**src/rtl/id_stage.sv**
```systemverilog
// Decode stage: IF/ID pipeline register, 32-entry register file, early branch/jump resolve.
// Ports: clk/rst; fetch in (instr_f, pc_fetch_f); hazard in (stall_d, flush_d, fwd_a/b,
//   alu_result_m); writeback in (wb_we/addr/data); fetch redirect out (pcsrc, pc_branch,
//   jump, pc_jump, flush_req); ID/EX operands out (valid_d, rd1/rd2, imm_ext, fields, pc_plus4_d).
module id_stage #(
    parameter int WIDTH    = 32,
    parameter int REG_ADDR = 5
) (
    input  logic                clk,
    input  logic                rst,
    input  logic [WIDTH-1:0]    instr_f,
    input  logic [WIDTH-1:0]    pc_fetch_f,
    input  logic                stall_d,
    input  logic                flush_d,
    input  logic                wb_we,
    input  logic [REG_ADDR-1:0] wb_addr,
    input  logic [WIDTH-1:0]    wb_data,
    input  logic                fwd_a,
    input  logic                fwd_b,
    input  logic [WIDTH-1:0]    alu_result_m,
    output logic                pcsrc,
    output logic [WIDTH-1:0]    pc_branch,
    output logic                jump,
    output logic [WIDTH-1:0]    pc_jump,
    output logic                flush_req,
    output logic                valid_d,
    output logic [WIDTH-1:0]    rd1,
    output logic [WIDTH-1:0]    rd2,
    output logic [WIDTH-1:0]    imm_ext,
    output logic [REG_ADDR-1:0] rs_d,
    output logic [REG_ADDR-1:0] rt_d,
    output logic [REG_ADDR-1:0] rd_d,
    output logic [5:0]          op_d,
    output logic [5:0]          funct_d,
    output logic [WIDTH-1:0]    pc_plus4_d
);

    localparam int NREG = 2 ** REG_ADDR;

    typedef struct packed {
        logic [WIDTH-1:0] instr;
        logic [WIDTH-1:0] pc_plus4;
        logic             valid;
    } if_id_t;

    if_id_t           if_id;
    logic [WIDTH-1:0] regs [NREG];
    logic [WIDTH-1:0] instr_d;
    logic [15:0]      imm16;
    logic [WIDTH-1:0] imm_sext;
    logic [WIDTH-1:0] cmp_a;
    logic [WIDTH-1:0] cmp_b;

    // Flush outranks stall so a squashed slot never lingers.
    always_ff @(posedge clk) begin
        if (rst || flush_d) begin
            if_id <= '0;
        end else if (!stall_d) begin
            if_id.instr    <= instr_f;
            if_id.pc_plus4 <= pc_fetch_f;
            if_id.valid    <= 1'b1;
        end
    end

    always_ff @(posedge clk) begin
        if (rst) begin
            for (int i = 0; i < NREG; i++) begin
                regs[i] <= '0;
            end
        end else if (wb_we && wb_addr != '0) begin
            regs[wb_addr] <= wb_data;
        end
    end

    assign instr_d    = if_id.instr;
    assign valid_d    = if_id.valid;
    assign pc_plus4_d = if_id.pc_plus4;

    assign op_d    = instr_d[31:26];
    assign rs_d    = instr_d[25:21];
    assign rt_d    = instr_d[20:16];
    assign rd_d    = instr_d[15:11];
    assign funct_d = instr_d[5:0];
    assign imm16   = instr_d[15:0];

    // Write-through: a same-cycle writeback is visible to the reader.
    always_comb begin
        if (rs_d == '0) begin
            rd1 = '0;
        end else if (wb_we && wb_addr == rs_d) begin
            rd1 = wb_data;
        end else begin
            rd1 = regs[rs_d];
        end
    end

    always_comb begin
        if (rt_d == '0) begin
            rd2 = '0;
        end else if (wb_we && wb_addr == rt_d) begin
            rd2 = wb_data;
        end else begin
            rd2 = regs[rt_d];
        end
    end

    assign imm_sext = {{(WIDTH-16){imm16[15]}}, imm16};

    // Logical-immediate ops take a zero-extended immediate.
    always_comb begin
        imm_ext = imm_sext;
        unique case (op_d)
            6'h0C, 6'h0D, 6'h0E: imm_ext = {{(WIDTH-16){1'b0}}, imm16};
            default:             imm_ext = imm_sext;
        endcase
    end

    assign cmp_a = fwd_a ? alu_result_m : rd1;
    assign cmp_b = fwd_b ? alu_result_m : rd2;

    assign pc_branch = pc_plus4_d + {imm_sext[WIDTH-3:0], 2'b00};
    assign pc_jump   = {pc_plus4_d[WIDTH-1:WIDTH-4], instr_d[25:0], 2'b00};

    always_comb begin
        pcsrc = 1'b0;
        jump  = 1'b0;
        if (valid_d) begin
            unique case (1'b1)
                op_d == 6'h04: pcsrc = (cmp_a == cmp_b);
                op_d == 6'h05: pcsrc = (cmp_a != cmp_b);
                op_d == 6'h02: jump  = 1'b1;
                default: ;
            endcase
        end
    end

    assign flush_req = pcsrc | jump;

endmodule

```
**config.mk**
```make
export PLATFORM = ihp-sg13g2
export DESIGN_NAME = id_stage
export DESIGN_NICKNAME = d
export VERILOG_FILES = /design/src/rtl/id_stage.sv
export SDC_FILE = /design/constraint.sdc
export NUM_CORES = 2
export LEC_CHECK = 0
export BUFFER_PORTS_ARGS = -buffer_cell sg13g2_buf_2
export CAP_MARGIN = 20
export CORE_MARGIN = 20
export CORE_UTILIZATION = 55
export DETAILED_ROUTE_END_ITERATION = 7
export PLACE_DENSITY_LB_ADDON = 0.25
export SYNTH_ARGS = -nofsm -noshare
export SYNTH_HDL_FRONTEND = slang
export SYNTH_SLANG_ARGS = --single-unit
```
**constraint.sdc**
```tcl
create_clock -name clk -period 4.15 [get_ports clk]
set_clock_uncertainty 0.1 [all_clocks]
set_input_delay 0.83 -clock clk [delete_from_list [all_inputs] [get_ports clk]]
set_output_delay 0.83 -clock clk [all_outputs]
set_load 0.05 [all_outputs]
```
==> impl_metrics.env <==
export IMPL_cts_buffers=183
export IMPL_root_buffer="buf_16"
export IMPL_drive_gt1_share_pct=10.9
export IMPL_vias=63600
export IMPL_final_cells=9286
export IMPL_whs_ns=0.200
export IMPL_cp_start_kind="input port"
export IMPL_die_area_sq_um=262000
export IMPL_critPathMaxFanout=7
export IMPL_synth_top_area_share_pct=42.7
export IMPL_clock_path_buffers=4
export IMPL_worstHoldPathType="register to register"
export IMPL_initial_core_util_pct=55.4
export IMPL_dieHeight_microns=512
export IMPL_num_rows=124
export IMPL_min_path_cells=2
export IMPL_drv_fanout=1
export IMPL_path_buf_inv=6
export IMPL_path_cells="buf_4 > xnor2_1 > nand4_1 > buf_2 > nor2_2 > buf_4 > buf_1 > a21oi_1 > nand2_1 > mux2_1 > nand4_1 > o21ai_1 > nand4_1 > or4_1 > buf_8 > o21ai_1 > nand3_1 > buf_8"
export IMPL_max_vdd_ir_drop_uv=5360
export IMPL_post_route_drc_count=0
export IMPL_synthTopCellsByArea="dfrbpq_1 (43%), mux4_1 (13%), o21ai_1 (8.5%)"
export IMPL_port_buffers=360
export IMPL_cts_hold_buf=0
export IMPL_drt_iter0_drc=6601
export IMPL_r2r_start="instr_d[17]"
export IMPL_synth_cell_types=40
export IMPL_p_leak_nw=5600
export IMPL_tightest_slew_ns=1.11
export IMPL_max_freq_mhz=230
export IMPL_grt_max_degree=17
export IMPL_die_w_microns=512
export IMPL_utilization_pct=66.3
export IMPL_critPathKind="input port to primary output"
export IMPL_status="finished with violations"
export IMPL_powerDensity_nw_per_um2=178
export IMPL_dp_hpwl_microns=296000
export IMPL_wl_per_cell_microns=40.4
export IMPL_routed_wl_microns=375000
export IMPL_yosysWarnings=1
export IMPL_dp_cells=9026
export IMPL_h_tree_depth=5
export IMPL_areaGrowthSynthToFinish_pct=19.5
export IMPL_power_mw=26.1
export IMPL_ant_nets=0
export IMPL_synth_yosys_seq_area_share_pct=42.7
export IMPL_cap_violations=0
export IMPL_ios=363
export IMPL_crit_path_end_kind="primary output"
export IMPL_grt_usage_pct=17.7
export IMPL_period_needed_ns=4.35
export IMPL_min_period_over_period_pct=105
export IMPL_maxSlewHeadroom_pct=55.9
export IMPL_clock_latency_ns=0.42
export IMPL_cpMaxStageDelayCell="nand4_1"
export IMPL_grt_pass1_wl_microns=519000
export IMPL_yosysMostFrequentCell="nand2_1"
export IMPL_cpMostUsedCell="nand4_1"
export IMPL_antenna_found_initial=4
export IMPL_cts_sinks=1067
export IMPL_ys_top_cells_by_count="nand2_1 (1,191), o21ai_1 (1,153), nand2b_1 (1,131), dfrbpq_1 (1,067), buf_1 (666)"
export IMPL_grt_overflow=0
export IMPL_place_gp_congestion=0.638
export IMPL_synth_largest_area_cell="dfrbpq_1"
export IMPL_ys_seq_elements=1067
export IMPL_hold_end="instr_d[11]"
export IMPL_drv_slew=0
export IMPL_r2r_end="instr_d[17]"
export IMPL_worstPathRequired_ns=3.22
export IMPL_slowest_delay_ns=0.27
export IMPL_synthCells=7243
export IMPL_hold_violations=0
export IMPL_ff2ff_path_depth=2
export IMPL_nWellTaps=0
export IMPL_routed_via_density=6.85
export IMPL_core_sq_um=221000
export IMPL_fin_ws_ns=-0.196
export IMPL_min_from="instr_d[11]"
export IMPL_setup_violations=2
export IMPL_critical_path_arrival_ns=3.42
export IMPL_avgSynthCellArea_sq_um=16.9
export IMPL_path_delay_family="simple AND/OR/NAND/NOR gates"
export IMPL_synthFlopType="dfrbpq_1"
export IMPL_cts_tree="built"
export IMPL_regToRegSetupSlack_ns=3.19
export IMPL_first_pass_iters=5
export IMPL_rsz0062_at_grt="yes"
export IMPL_grt_pass1_vias=59600
export IMPL_layout_nets=9418
export IMPL_synth_cell_area_sq_um=122000
export IMPL_violations="max-fanout violations, negative setup slack"
export IMPL_clk_pin_slew_ns=0.02
-- placed cells by master, fill, tap and decap left out, drive strengths merged, types with 14 or more instances in the layout --
cell type,synthesis,layout
xor2,34,34
dfrbpq,1067,1067
or2,14,14
a21oi,137,137
nor2b,36,36
xnor2,78,78
nand2,1192,1192
and4,15,15
nor3,68,68
mux4,414,414
nand3,74,74
nor2,190,190
and2,55,55
a221oi,86,86
tiehi,1,1067
buf,906,1879
a22oi,94,94
nand4,36,36
a21o,21,21
nor4,33,33
inv,87,87
o21ai,1153,1153
or4,16,16
mux2,267,267
nand2b,1131,1131
-- worst register-to-register path: stages, from the launching register on --
cell and delay [ns]:
dfrbpq_1 0.31, nand2_1 0.09, a21oi_1 0.25
-- logic make-up after synthesis --
family | count (synthesis) | share of synthesized area (%)
AOI/OAI and AO/OA | 1491 | 11.6
muxes | 681 | 16.8
and+or+nand+nor | 2897 | 19.8
xor gates and xnor gates | 112 | 1.33
buffers and inverters | 993 | 7.68
DFF | 1067 | 42.7
other | 2 | 0.0119
-- report_power, final --
group	internal, mW	switching [mW]	total [mW]
logic	0.830	1.08	1.91
clock network	6.66	3.43	10.1
registers	14.1	0.0604	14.1
total	21.5	4.57	26.1
-- registers in the layout, summed over array words and instances (netlist names), named ones only --
name	flops
valid_d	1
pc_plus4_d	32
instr_d	32
regs	992
-- area by class of cell --
class / count / area [sq um]
Antenna cell: 3 / 16.3
Fill cell: 10500 / 74600
Tie cell: 1069 / 7760
Inverter: 87 / 499
Sequential cell: 1067 / 52300
Multi-Input combinational cell: 5181 / 61000
Timing Repair Buffer: 1689 / 16200
Clock buffer: 190 / 8620
-- worst max-delay path by stage --
stage	start	to	cells past startpoint
final	wb_addr[4]	flush_req	18
after CTS	register	flush_req	19
after global routing	register	flush_req	17
after floorplan	wb_addr[2]	flush_req	15
after global placement	wb_addr[3]	flush_req	17
after detailed placement	wb_addr[2]	flush_req	18
-- layer usage --
layer	global-route usage [%]	up-vias	wire (microns)
Metal1	-	29100	-
Metal2	39.3	29800	158000
Metal3	28.2	4276	164000
Metal4	4.20	329	47400
Metal5	0.545	-	5260
-- what timing repair did --
action	4_1_cts	5_1_grt
gates resized for setup	241	48
setup buffers	64	12
pin swaps	74	41
hold endpoints to repair	0	0
gates cloned	0	0
endpoints found under the setup margin	2	5
-- through the flow --
| stage | setup slack (ns) | cell area (sq um) | TNS [ns] |
|---|---|---|---|
| floorplan | 0.00137 | 130000 | 0 |
| global placement | -0.352 | 135000 | -0.703 |
| detailed placement | -0.350 | 135000 | -0.699 |
| CTS | -0.0380 | 146000 | -0.0724 |
| global route | -0.272 | 146000 | -0.496 |
| finish | -0.196 | 146000 | -0.360 |
No activity file was read; power rests on OpenSTA's default activity.
